--- config.mk ---
export PLATFORM = ihp-sg13g2
export DESIGN_NAME = multicycle_main_control
export DESIGN_NICKNAME = d
export VERILOG_FILES = /design/src/rtl/multicycle_main_control.sv
export SDC_FILE = /design/constraint.sdc
export NUM_CORES = 1
export LEC_CHECK = 0
export BUFFER_PORTS_ARGS = -buffer_cell sg13g2_buf_1
export CAP_MARGIN = 20
export CORE_MARGIN = 30
export CORE_UTILIZATION = 35
export DETAILED_ROUTE_END_ITERATION = 16
export GPL_TIMING_DRIVEN = 0
export RECOVER_POWER = 100
export SLEW_MARGIN = 20
export SYNTH_ARGS = -nofsm -noshare
export SYNTH_HDL_FRONTEND = slang
export SYNTH_SLANG_ARGS = --single-unit
--- constraint.sdc ---
create_clock -name CLK -period 3.2 [get_ports CLK]
set_input_delay 0.16 -clock CLK [delete_from_list [all_inputs] [get_ports CLK]]
set_output_delay 0.16 -clock CLK [all_outputs]
set_load 0.005 [all_outputs]
--- src/rtl/multicycle_main_control.sv ---
// multicycle_main_control: multi-cycle fetch/decode/execute/mem/wb sequencer with a shared-memory
// request/ack handshake, wait timeout, sticky fault traps and a retired-instruction counter.
module multicycle_main_control #(
    parameter int MEM_TIMEOUT = 16,
    parameter int CNT_W = 32
) (
    input  logic             CLK,
    input  logic             RST,
    input  logic             EN_PC,
    input  logic [6:0]       Opcode,
    input  logic             Branch_Taken,
    input  logic             Mem_Ack,
    input  logic             Trap_Clr,
    output logic             Mem_Req,
    output logic             IR_Wr_En,
    output logic             PC_Wr_En,
    output logic             MEM_Wr_En,
    output logic             Reg_Wr_En,
    output logic [1:0]       Src_to_Reg,
    output logic             ALU_Src1_Sel,
    output logic             ALU_Src2_Sel,
    output logic             Branch,
    output logic             Jump,
    output logic             undef_instr,
    output logic             Mem_Timeout,
    output logic             Instr_Done,
    output logic [CNT_W-1:0] Instr_Cnt,
    output logic [2:0]       State
);
    localparam int WW = MEM_TIMEOUT > 1 ? $clog2(MEM_TIMEOUT) : 1;
    localparam logic [WW-1:0] LAST_WAIT = WW'(MEM_TIMEOUT - 1);
    localparam logic [6:0] OP_R     = 7'b0110011;
    localparam logic [6:0] OP_IMM   = 7'b0010011;
    localparam logic [6:0] OP_LOAD  = 7'b0000011;
    localparam logic [6:0] OP_STORE = 7'b0100011;
    localparam logic [6:0] OP_BR    = 7'b1100011;
    localparam logic [6:0] OP_JAL   = 7'b1101111;
    localparam logic [6:0] OP_JALR  = 7'b1100111;
    localparam logic [6:0] OP_LUI   = 7'b0110111;
    localparam logic [6:0] OP_AUIPC = 7'b0010111;

    typedef enum logic [2:0] {
        S_IDLE = 3'd0, S_FETCH = 3'd1, S_DECODE = 3'd2, S_EXEC = 3'd3,
        S_MEM = 3'd4, S_WB = 3'd5, S_TRAP = 3'd7
    } state_t;

    state_t           r_state, w_next;
    logic [6:0]       r_opc;
    logic [WW-1:0]    r_wait;
    logic [CNT_W-1:0] r_cnt;
    logic             r_undef, r_tmo;
    logic             w_ld, w_st, w_br, w_jmp, w_known, w_req, w_tmo_hit, w_done;
    logic [1:0]       w_sel;

    assign w_ld    = r_opc == OP_LOAD;
    assign w_st    = r_opc == OP_STORE;
    assign w_br    = r_opc == OP_BR;
    assign w_jmp   = r_opc == OP_JAL || r_opc == OP_JALR;
    assign w_known = Opcode inside {OP_R, OP_IMM, OP_LOAD, OP_STORE, OP_BR, OP_JAL, OP_JALR, OP_LUI, OP_AUIPC};
    assign w_sel   = r_opc == OP_R ? 2'b00 : (w_br || r_opc == OP_JAL || r_opc == OP_AUIPC) ? 2'b11 : 2'b01;
    assign w_req   = EN_PC && (r_state == S_FETCH || r_state == S_MEM);
    // an ack arriving on the final allowed wait cycle takes priority over the timeout
    assign w_tmo_hit = MEM_TIMEOUT != 0 && r_wait == LAST_WAIT && !Mem_Ack;
    assign w_done  = EN_PC && ((r_state == S_EXEC && w_br) || (r_state == S_MEM && Mem_Ack && w_st) || r_state == S_WB);

    always_comb begin
        w_next = r_state;
        if (r_state == S_TRAP)
            w_next = Trap_Clr ? S_IDLE : S_TRAP;
        else if (EN_PC)
            case (r_state)
                S_IDLE:   w_next = S_FETCH;
                S_FETCH:  w_next = Mem_Ack ? S_DECODE : w_tmo_hit ? S_TRAP : S_FETCH;
                S_DECODE: w_next = w_known ? S_EXEC : S_TRAP;
                S_EXEC:   w_next = w_br ? S_FETCH : (w_ld || w_st) ? S_MEM : S_WB;
                S_MEM:    w_next = Mem_Ack ? (w_ld ? S_WB : S_FETCH) : w_tmo_hit ? S_TRAP : S_MEM;
                S_WB:     w_next = S_FETCH;
                default:  w_next = S_IDLE;
            endcase
    end

    always_ff @(posedge CLK or posedge RST) begin
        if (RST) begin
            r_state <= S_IDLE;
            r_opc   <= '0;
            r_wait  <= '0;
            r_cnt   <= '0;
            r_undef <= 1'b0;
            r_tmo   <= 1'b0;
        end else begin
            r_state <= w_next;
            if (EN_PC && r_state == S_DECODE)
                r_opc <= Opcode;
            if (w_next != r_state && (w_next == S_FETCH || w_next == S_MEM))
                r_wait <= '0;
            else if (w_req && !Mem_Ack)
                r_wait <= r_wait + 1'b1;
            if (r_state == S_TRAP && Trap_Clr) begin
                r_undef <= 1'b0;
                r_tmo   <= 1'b0;
            end else begin
                r_undef <= r_undef | (EN_PC && r_state == S_DECODE && !w_known);
                r_tmo   <= r_tmo | (w_req && w_tmo_hit);
            end
            if (w_done)
                r_cnt <= r_cnt + 1'b1;
        end
    end

    assign State        = r_state;
    assign Mem_Req      = w_req;
    assign IR_Wr_En     = EN_PC && r_state == S_FETCH && Mem_Ack;
    assign PC_Wr_En     = IR_Wr_En || (EN_PC && ((r_state == S_EXEC && w_br && Branch_Taken) || (r_state == S_WB && w_jmp)));
    assign MEM_Wr_En    = w_req && r_state == S_MEM && w_st;
    assign Reg_Wr_En    = EN_PC && r_state == S_WB;
    assign Src_to_Reg   = r_state != S_WB ? 2'b00 : w_ld ? 2'b01 : w_jmp ? 2'b10 : 2'b00;
    assign {ALU_Src1_Sel, ALU_Src2_Sel} = (r_state == S_EXEC || (r_state == S_WB && w_jmp)) ? w_sel : 2'b00;
    assign Branch       = r_state == S_EXEC && w_br;
    assign Jump         = r_state == S_WB && w_jmp;
    assign undef_instr  = r_undef;
    assign Mem_Timeout  = r_tmo;
    assign Instr_Done   = w_done;
    assign Instr_Cnt    = r_cnt;
endmodule

==> results.md, run 1 <==
- The run finished with clean final reports.
- Sorting the synthesized cells by area gives the leading types as dfrbpq_1, xnor2_1, nand2_1.
- The worst clock skew on the final layout is around 0.0043 ns.
- The number of distinct library cell variants in the gate-level netlist after synthesis is 32.
- The die height is 175.3 µm.
- During I/O placement, the number of pins put on the boundary was a little over 60.
- In the layout the commonest cells are buf_1, dfrbpq_1, xnor2_1.
- The wire length of the first global-routing pass is between 10000 and 15000 µm.
- The final-layout worst hold slack is about 0.11 ns.
- The Metal3 layer usage reported by global route is 7.185%.
- The synthesized design contains 48 register bits.
- The number of global-route vias before repair came to 2181.
- Tap insertion was completed with 0 tapcells.
- The row count is 30.
- Among all flip-flop cells after synthesis, the most frequent one is dfrbpq_1.
- Excluding fillers, the count of instances in the completed layout stands at between 300 and 400.
- The number of cells upsized or downsized after cts is 0.
- The cell chosen for the clock root is buf_4.
- For this run, design rule violations remaining after detail routing come to 0.
- Once the clock tree was built, the setup fixing pass inserted 0 buffers.
- The TritonCTS clock tree is done.
- Global routing consumed, on the Metal4 layer, 0% of the routing resources.
- The synthesized instance count is between 200 and 300.
- The buffer depth of the longest clock path is 2.
- The final instance area is around 0.0053 mm².
- The number of sinks on the clock net is 48.
- Clock tree synthesis inserted a total of 9 buffers.
- The post-cts hold buffer count is 0.
- The die covers 0.03072 mm².
- The register area share after synthesis is a little over 50%.
- The number of hold-slack violations in the final timing report is 0.
- The later-pin clock latency in the skew report is ~0.23 ns.
- From left edge to right edge, the die measures ~180 µm.
- For this run, the post-layout net count is 362.
- The number of fill cells in the layout is 818.
- The total inserted antenna cells is 0.
- Total power for the finished layout comes to 1.611 mW.
- The final number of max-transition violations is 0.
- After detailed routing, the Metal4 layer carries between 100 and 150 µm of wire.
- The kind of end point of the critical path is a flip-flop.
- The cell taking the most area after synthesis is dfrbpq_1.
- The power density normalized to cell area is ~300 mW/mm².
- The first-iteration detailed-routing DRC count is between 100 and 150.
- The final period utilization is roughly three fifths.
- Once detailed placement completed, the half-perimeter wirelength came to around 8000 µm.
- During placement, the flow inserted port buffers numbering 61.
- The initial antenna violation count is 0.
- The transition time of the tightest slew-check pin is between 0.3 and 0.4 ns.
- The maximum clock frequency is between 0.5 and 0.6 GHz.
- The H-tree was split into 3 levels.
- In this run the biggest area consumer among cell types represents between 50% and 60% of the synthesized area.
- After detailed routing, the average wire length per cell comes to around 28 µm.
- The number of nets handed over by synthesis was around 280.
- In this run the worst path has a maximum fanout of 8.
- The initial utilization of the core area, before any placement, comes to a little over a third.
- The weighted congestion at the end of routability-driven global placement is 0.5250.
- The most congested layer reported by global routing is Metal2.
- The length of routed Metal3 wiring is 4545 µm.
- The number of max-fanout violations in the final report came to 0.
- The type of the worst min-delay path is primary input to flip-flop.
- The routed length on Metal2 is roughly 5000 µm.
- The routed design has around 9700 µm of wire.
- After detailed placement, the design holds a cell count of between 300 and 400.
- The share of cells above drive strength 1 is 3.458%.
- The length of the first detailed-routing pass in iterations is 4.
- Summed over all cells, the static leakage comes to about 500 nW.
- The worst setup path is launched from a flip-flop.
- Global routing consumed, on the Metal2 layer, a little over a tenth of the routing resources.
- The post-synthesis average cell area is 17.75 µm².
- The max-capacitance violation count is 0.
- The clock-pin slew of the registers on the worst-case setup and hold paths is ~0.05 ns.
- The routed layout has around 2100 vias.
- The worst-case IR drop observed on VDD is approximately 0.0037 V.
- The total placed instance area is roughly 0.0052 mm².
- Global routing consumed, over all layers together, about 4.3% of the routing resources.
- For the final routed database, the setup TNS stands at 0 ns.
- Setup repair after global routing left no endpoint under its margin.
- Setup violations remaining at the end of the flow were counted as 0.
- The data arrival time of the worst path is about 2.1 ns.
- The floorplan core area is ~0.013 mm².
- The normalized max-slew margin is 84.98%.
- The number of vias per cell after detailed routing is 6.003.
- At the worst endpoint, the required time is 3.32 ns.
- The critical path start-end classification is flip-flop to flip-flop.
- The most common library cell in the layout ignoring fill and taps is buf_1.
- Global routing finished with a remaining overflow of 0.
- Entering global routing, the biggest net connects 9 pins.
- The cell area after synthesis is roughly 0.0047 mm².
- The residual antenna-violating net count after detailed routing is 0.
- Compared with the post-synthesis result, the final layout area differs by 13.73%.
- After layout, the minimum clock period comes to just under 2 ns.
- The number of warnings printed during yosys synthesis is 1.
layout make-up:
| type | instances | area, µm² | area share (%) |
|---|---|---|---|
| flip-flops and latches | 48 | 2351 | 44.46 |
| plain buffers | 6 | 59.88 | 1.132 |
| multi-input cells | 199 | 2146 | 40.58 |
| clock buffers | 9 | 130.6 | 2.470 |
| repair buffers | 76 | 551.6 | 10.43 |
| inverters | 9 | 48.99 | 0.9262 |
cells by family (layout without fill, tap and decap cells):
family | Yosys count | after routing | synth area share (%)
mux | 8 | 8 | 3.121
flops | 48 | 48 | 50.57
compound gates | 35 | 35 | 7.764
simple gates | 119 | 119 | 24.62
xor+xnor | 37 | 37 | 11.55
buf+inv | 15 | 100 | 2.380
registers in the layout, indices dropped and copies added, names as in the netlist:
signal       cells
Instr_Cnt       32
Mem_Timeout      1
State            3
r_opc            7
r_wait           4
undef_instr      1
final timing paths:
path,startpoint,endpoint,slack [ns],depth (start not counted)
worst max-delay path,r_opc[5]$_DFFE_PP0P_,Instr_Cnt[22]$_DFFE_PP0P_,1.23,7
worst min-delay path,Opcode[2],r_opc[2]$_DFFE_PP0P_,0.11,3
worst max register to register,r_opc[5]$_DFFE_PP0P_,Instr_Cnt[22]$_DFFE_PP0P_,1.23,7
worst min register to register,Instr_Cnt[31]$_DFFE_PP0P_,Instr_Cnt[31]$_DFFE_PP0P_,0.28,1
max in group asynchronous,RST,Instr_Cnt[20]$_DFFE_PP0P_,2.40,5
min in group asynchronous,RST,r_opc[3]$_DFFE_PP0P_,0.42,4
worst max-delay path, cell delays in order, from the launching register on:
cell and delay [ns]:
dfrbpq_1 0.21, buf_1 0.18, nand3b_1 0.22, nor4_1 0.37, o21ai_1 0.23, a21oi_1 0.34
nand4_1 0.20, xnor2_1 0.12
Yosys cell counts (all sizes together) (2+ instances only):
cell type,instances
nand3b,3
inv,9
nor2b,6
dfrbpq,48
nor3,8
xor2,9
nand2,24
nor2,13
nor4,6
o21ai,11
or2,3
buf,6
and2,9
a221oi,2
and4,7
nand2b,6
xnor2,28
a21o,4
and3,3
mux2,8
nand4,12
a21oi,17
nand3,17
through the flow:
step | util (%) | setup WS, ns
floorplan | - | 1.831
CTS | 40.99 | 1.320
global route | 40.66 | 0.9901
finish | 40.66 | 1.226
global placement | 39.15 | 1.566
detailed placement | 39.99 | 1.442
routing by layer:
metal | share of wire [%] | up-vias
Metal5 | 0 | -
Metal4 | 1.3 | 0
Metal3 | 47 | 19
Metal2 | 52 | 938
Metal1 | - | 1126
power by group:
| group | switching [mW] | total, mW | internal (mW) |
|---|---|---|---|
| combinational | 0.214 | 0.384 | 0.170 |
| sequential | 0.0565 | 0.997 | 0.941 |
| clock | 0.125 | 0.229 | 0.103 |
| total | 0.396 | 1.61 | 1.21 |
Power figures use the tool's default switching activity.
==> inputs of run 2 (changes only) <==
clock period = 1.6 ns   (was 3.2 ns; I/O delays follow)
==> run 2 against run 1 <==
Against the previous run:
- via count up 2.6%
- largest cell class unchanged
- register-to-register slack worse by 1.1 ns
- critical path type unchanged
- routed wire length up 2.0%
- largest power group unchanged
- cell area up 3.2%
- highest routed layer unchanged
- worst hold slack worse by 0.077 ns
==> results.md, run 2 (synthesis results as in run 1) <==
- The run finished with clean final reports.
- The library cells used most frequently in the layout, excluding fill and tap cells, are buf_1, dfrbpq_1, xnor2_1.
- The register with the most flip-flops in the layout has 32 of them.
- The worst path setup slack after routing is 0.1093 ns.
- The number of max-fanout violations in the final report was 0.
- Clock latency on the worst-skew pair, taken at its later pin, is ~0.23 ns.
- The normalized max-slew margin is 90.27%.
- The highest net fanout along the worst path is 7.
- After detailed routing, the Metal3 layer carries approximately 4600 µm of wire.
- The final-layout worst hold slack is 0.03164 ns.
- Setup violations remaining at the end of the flow were counted as 0.
- The transition time of the tightest slew-check pin is approximately 0.24 ns.
- STA classifies the critical path endpoint as a flip-flop.
- The floorplan core area is approximately 0.013 mm².
- The critical path start-end classification is flip-flop to flip-flop.
- Summed over all cells, the static leakage comes to between 400 and 500 nW.
- The first global-routing pass estimated 14920 µm of wire.
- Global routing used under 10% of the available tracks across all layers.
- In this run the core area contains 30 standard-cell rows.
- The die area is ~0.031 mm².
- The flip-flop and latch area is about 0.0024 mm².
- 62 I/O pins were placed.
- The part of the power in combinational logic is 24.6%.
- The clock network is responsible for between 10 and 15% of the overall power.
- The number of hold-slack violations in the final timing report is 0.
- Measured on the finished design, the core utilization comes to a little over two fifths.
- The number of fill cells in the layout is between 800 and 900.
- The largest net degree at the start of global routing is 9.
- The clock buffer count from CTS is 9.
- In this run the most critical hold path is launched from Opcode[2].
- The worst endpoint required time is 1.72 ns.
- Timing would allow up to around 0.67 GHz.
- The clock-pin slew of the registers on the worst-case setup and hold paths is roughly 0.040 ns.
- The peak supply drop is about 0.0074 V.
- The total placed instance area is about 0.0052 mm².
- Using the TritonRoute via totals, the vias-per-cell ratio works out to around 6.
- For this run, design rule violations remaining after detail routing come to 0.
- The placement-stage worst setup slack is -0.1584 ns.
- The tool flagged a number of max-cap violations equal to 0.
- The minimum period implied by the final worst setup slack is between 1 and 1.5 ns.
- The number of H-tree levels is 3.
- The number of antenna diodes in the final layout is 0.
- Buffers placed on the I/O ports in this run total 61.
- The length of routed Metal4 wiring is between 200 and 250 µm.
- The number of global-route vias before repair was approximately 2200.
- The fraction of power spent switching nets is about a quarter.
- Clock tree synthesis found a total of 48 sinks.
- The post-cts hold buffer count is 0.
- With fillers left out, the area of the finished cells amounts to 0.005456 mm².
- The share of cells above drive strength 1 is 7.843%.
- The buffer depth of the longest clock path is 2.
- The worst setup path is launched from a flip-flop.
- The average wire per cell in the routed design is 27.73 µm.
- Once the floorplan was initialized, standard cells occupied 35.75% of the core.
- The routed length on Metal2 is 5079 µm.
- The half-perimeter wire length after placement is 7976 µm.
- After the last flow step, the layout net total stands at roughly 370.
- Once layout is complete, the cells apart from fillers number approximately 360.
- Leaving out fill and tap cells, the most frequent cell in the layout is buf_1.
- The first-iteration detailed-routing DRC count is a little over 80.
- The die height is roughly 180 µm.
- For this design the ratio of total power to cell area is 596.5 mW/mm².
- During tapcell insertion the tool placed 0 well taps.
- The cell chosen for the clock root is buf_4.
- The first detailed-routing pass ran for 5 iterations.
- The final period utilization is just over 90%.
- The die extent in x is approximately 180 µm.
- For the worst setup path, the data arrival time is 1.61 ns.
- The switching power total is ~810 µW.
- In this run, flip-flops and latches consume 61.5% of the power.
- TritonCTS built the clock tree.
- The weighted congestion at the end of routability-driven global placement is about 0.53.
- The placed cell count is 338.
- In this run the worst setup path begins at Instr_Cnt[4]$_DFFE_PP0P_.
- The global-route congestion overflow total is 0.
- The type of the worst min-delay path is primary input to flip-flop.
- For this block, the routed nets add up to 9901 µm of wire.
- Summing all multi-input logic gate instances after layout gives around 0.0022 mm².
- The residual antenna-violating net count after detailed routing is 0.
- The worst clock skew on the final layout is approximately 0.0043 ns.
- The startpoint of the lowest-slack register-to-register path is Instr_Cnt[4]$_DFFE_PP0P_.
- Summing over every cut layer, the via total after detailed routing is 2137.
- The internal portion of the total power is ~2.4 mW.
- The initial antenna violation count is 0.
- The synthesis-to-layout area growth is 17.32%.
- The final number of max-transition violations was 0.
## run 2: changes by cell type in the layout (fill, tap and decap cells not counted), moves of 4 or more
cell,change
a21oi_1,-4
a21oi_2,+4
buf_1,+4
buf_2,+5
nor4_1,-4
nor4_2,+4
## run 2: final timing paths
check / to / slack [ns] / depth (start not counted)
worst max-delay path: Instr_Cnt[31]$_DFFE_PP0P_ / 0.11 / 6
worst min-delay path: r_opc[2]$_DFFE_PP0P_ / 0.03 / 3
worst max register to register: Instr_Cnt[31]$_DFFE_PP0P_ / 0.11 / 6
worst min register to register: Instr_Cnt[31]$_DFFE_PP0P_ / 0.28 / 1
max in group asynchronous: Instr_Cnt[24]$_DFFE_PP0P_ / 0.87 / 5
min in group asynchronous: r_opc[5]$_DFFE_PP0P_ / 0.36 / 4
## run 2: layout make-up
cell class | instances | area share, %
Buffer | 6 | 1.131
Clock buffer | 9 | 2.394
Multi-Input combinational cell | 199 | 40.77
Inverter | 9 | 0.8979
Sequential cell | 48 | 43.10
Timing Repair Buffer | 86 | 11.71
## run 2: layer usage
layer   GRT usage (%)  share of wire (%)  vias up
Metal5              0                  0        -
Metal4              0                2.3        0
Metal3          7.219                 46       32
Metal2          10.60                 51      960
Metal1              -                  -     1145
## run 2: power groups by stage
stage / sequential, mW / clock (mW) / combinational (mW)
CTS: 2.00 / 0.476 / 0.803
finish: 2.00 / 0.454 / 0.801
global placement: 2.03 / 0 / 0.728
floorplan: 2.00 / 0 / 0.528
global route: 2.02 / 0.523 / 0.889
detailed placement: 2.02 / 0 / 0.781
## run 2: per-stage QoR
step,power (mW),setup TNS [ns]
after detailed placement,2.801,-1.362
after CTS,3.277,0
after global routing,3.427,-0.008601
after global placement,2.759,-0.05180
after floorplan,2.531,0
final,3.255,0
## run 2: worst max-delay path, cell delays in order (launching register included)
cell	delay, ns
dfrbpq_1	0.26
nand4_1	0.24
nor4_2	0.25
nand4_1	0.19
a21oi_2	0.17
nand4_1	0.16
xnor2_1	0.11
## run 2: repair_timing
action | CTS | global route
pin swaps | 7 | 5
endpoints found under the setup margin | 28 | 17
gates resized for setup | 4 | 5
setup buffers | 8 | 2
==> inputs of run 3 (changes only) <==
CELL_PAD_IN_SITES_DETAIL_PLACEMENT = 0   (was default)
CELL_PAD_IN_SITES_GLOBAL_PLACEMENT = 1   (was default)
PLACE_DENSITY_LB_ADDON = 0.1   (was default)
==> run 3 against run 2 <==
Against the previous run:
- routed wire length up 1.2%
- clock skew about the same
- critical endpoint is now Instr_Cnt[22]$_DFFE_PP0P_
- combinational power rose by 4.2%
- sequential power about the same
- maximum frequency up 0.16%
==> results.md, run 3 (synthesis results as in run 1) <==
- The hold-critical path endpoint is r_opc[2]$_DFFE_PP0P_.
- At the pin with the least slew margin, the transition time is about 0.23 ns.
- The category of cells accounting for the largest share of critical-path delay is simple AND/OR/NAND/NOR gates.
- The layer flagged by global routing as most heavily used is Metal2.
- The TritonCTS clock tree is done.
- The length of the first detailed-routing pass in iterations is 4.
- The post-route netlist has a little under a tenth of its cells at a drive strength greater than 1.
- Clock-pin slew was measured on the worst setup and hold paths at about 0.05 ns.
- The worst clock skew on the final layout is approximately 0.0043 ns.
- The final period utilization is 93.02%.
- The final wirelength is between 10000 and 15000 µm.
- CTS saw 48 sinks.
- The delay of the slowest cell on the worst path is ~0.22 ns.
- The die covers 0.03072 mm².
- Once the floorplan was initialized, standard cells occupied a little over a third of the core.
- In this design, the critical path's most frequently occurring cell is nand4_1.
- The flow inserted 0 tap cells.
- The region available for standard cell placement spans 0.01301 mm².
- The worst path setup slack after routing is 0.1117 ns.
- The register with the most flip-flops in the layout has 32 of them.
- The number of hold-slack violations in the final timing report is 0.
- The number of nets in the layout is 373.
- The global-route congestion overflow total is 0.
- The maximum clock frequency is 0.6719 GHz.
- TritonCTS created 9 clock buffers.
- The die extent in x is between 150 and 200 µm.
- The setup slack of the worst register-to-register path is 0.11 ns.
- The type of origin of the critical path is a flip-flop.
- The detailed router finished its first iteration with roughly 110 violations.
- The critical path runs through a total of 9 cells.
- The critical path goes through buf_8 -> buf_2 -> nand2b_1 -> nor2_2 -> nand4_1 -> buf_4 -> a21oi_2 -> nand4_1 -> xnor2_1.
- The data arrival time of the worst path is approximately 1.6 ns.
- Global routing consumed, on the Metal2 layer, about 11% of the routing resources.
- The post-route core utilization is 42.19%.
- From synthesis to final layout, the design area changed by 18.03%.
- The weighted congestion at the end of routability-driven global placement is about 0.51.
- The final instance area is 0.005489 mm².
- The number of H-tree levels is 3.
- The normalized max-slew margin is about nine tenths.
- The half-perimeter wire length after placement is 8038 µm.
- The buffer depth of the longest clock path is 2.
- The average wire per cell in the routed design is around 28 µm.
- The worst endpoint required time is 1.72 ns.
- Setup violations remaining at the end of the flow were counted as 0.
- The Metal4 track utilization from global routing is 0%.
- Max-cap violations in this run came to 0.
- The residual antenna-violating net count after detailed routing is 0.
- The cell chosen for the clock root is buf_4.
- The power density normalized to cell area is between 500 and 600 mW/mm².
- The startpoint of the lowest-slack register-to-register path is State[1]$_DFF_PP0_.
- The total via count in the routed design is about 2100.
- Global routing used around 7.4% of the available Metal3 tracks.
- The largest individual stage delay along the critical path comes from the cell dfrbpq_1.
- The worst hold path belongs to the class primary input to flip-flop.
- In the layout the commonest cells are buf_1, dfrbpq_1, xnor2_1.
- The number of remaining DRC errors is 0.
- The number of global-route vias before repair was ~2200.
- Setup repair after global routing left no endpoint under its margin.
- The static power due to leakage is slightly below 500 nW.
- The wire length of the first global-routing pass is roughly 15000 µm.
- The worst hold path startpoint is Opcode[2].
- The placement-stage worst setup slack is -0.1826 ns.
- Counting instances, the worst hold path has a depth of 3.
- Measured along the y axis, the die boundary spans about 180 µm.
- In this run the worst path has a maximum fanout of 8.
- The worst-case reg-to-reg path depth is 9.
- The run finished with clean final reports.
- Counting the fill cells in the layout gives roughly 850.
- The final number of max-transition violations is 0.
- The number of ports placed on the die boundary is 62.
- The number of max-fanout violations in the final report is 0.
- In this run the critical register-to-register path is captured at Instr_Cnt[22]$_DFFE_PP0P_.
- Leaving out fill and tap cells, the most frequent cell in the layout is buf_1.
- The floorplan has 30 rows.
- The later-pin clock latency in the skew report is 0.23 ns.
- The global router's overall resource usage is 4.479%.
- The critical path in this run is classified as flip-flop to flip-flop.
- The number of buffers inserted by port buffering is 61.
- Entering global routing, the biggest net connects 9 pins.
- Summing all placed instances gives a cell area of between 0.005 and 0.006 mm².
- The kind of end point of the critical path is a flip-flop.
- The initial antenna violation count is 0.
- The peak supply drop is 0.007223 V.
- The total inserted antenna cells is 0.
- The sum of buffers and inverters on the critical path is 3.
- The minimum period implied by the final worst setup slack is 1.488 ns.
- Using the TritonRoute via totals, the vias-per-cell ratio works out to between 5 and 6.
==> run 3: cell types whose count changed in the layout (fill, tap and decap cells not counted) <==
cell,previous run,this run
buf_4,10,11
nor2_2,0,1
nor2_1,13,12
or2_2,0,1
nor3_2,1,2
nand2_2,2,3
nand2_1,22,21
buf_1,85,84
buf_2,5,6
or2_1,3,2
nor3_1,7,6
==> run 3: area by class of cell <==
type | count | area [µm²] | share of cell area [%]
Clock buffer | 9 | 130.6 | 2.380
Buffer | 6 | 61.69 | 1.124
Sequential cell | 48 | 2351 | 42.84
Timing Repair Buffer | 87 | 655.0 | 11.93
Inverter | 9 | 48.99 | 0.8926
Multi-Input combinational cell | 199 | 2241 | 40.83
==> run 3: worst min-delay path: stages <==
cell and delay (ns):
buf_1 0.07, nand2_1 0.04, o21ai_1 0.04
==> run 3: what timing repair did <==
| item | in CTS | in global routing |
|---|---|---|
| setup buffers | 6 | 5 |
| setup endpoints to repair | 32 | 31 |
| gates resized for setup | 2 | 10 |
| cloned | 0 | 0 |
| hold buffers | 0 | 0 |
| pin swaps | 4 | 3 |
==> run 3: stage by stage <==
step / power (mW) / hold WS (ns) / std cells / setup TNS (ns)
6_report: 3.292 / 0.03067 / 358 / 0
5_1_grt: 3.475 / 0.001306 / 358 / 0
4_1_cts: 3.294 / 0.01730 / 353 / 0
3_5_place_dp: 2.811 / 0.2747 / 338 / -1.830
3_3_place_gp: 2.785 / 0.2681 / 323 / -0.4268
2_1_floorplan: 2.531 / 0.1756 / 262 / 0
==> run 3: per-layer routing <==
metal / routed length [µm] / part of all wire [%]
Metal5: 0 / 0
Metal4: 109 / 1.1
Metal2: 5167 / 52
Metal3: 4741 / 47
==> run 3: worst max-delay path by stage <==
stage | from | to | slack (ns)
detailed placement | State[1]$_DFF_PP0_ | Instr_Cnt[22]$_DFFE_PP0P_ | -0.18
global placement | r_opc[5]$_DFFE_PP0P_ | Instr_Cnt[22]$_DFFE_PP0P_ | -0.1
CTS | State[0]$_DFF_PP0_ | Instr_Cnt[22]$_DFFE_PP0P_ | 0.006
global route | State[0]$_DFF_PP0_ | Instr_Cnt[31]$_DFFE_PP0P_ | 0.0005
floorplan | r_opc[5]$_DFFE_PP0P_ | Instr_Cnt[22]$_DFFE_PP0P_ | 0.23
finish | State[1]$_DFF_PP0_ | Instr_Cnt[22]$_DFFE_PP0P_ | 0.11
==> run 3: where the power goes <==
| group | internal, mW | switching, mW |
|---|---|---|
| Sequential | 1.88 | 0.113 |
| Combinational | 0.376 | 0.460 |
| Clock | 0.207 | 0.255 |
| Total | 2.46 | 0.828 |
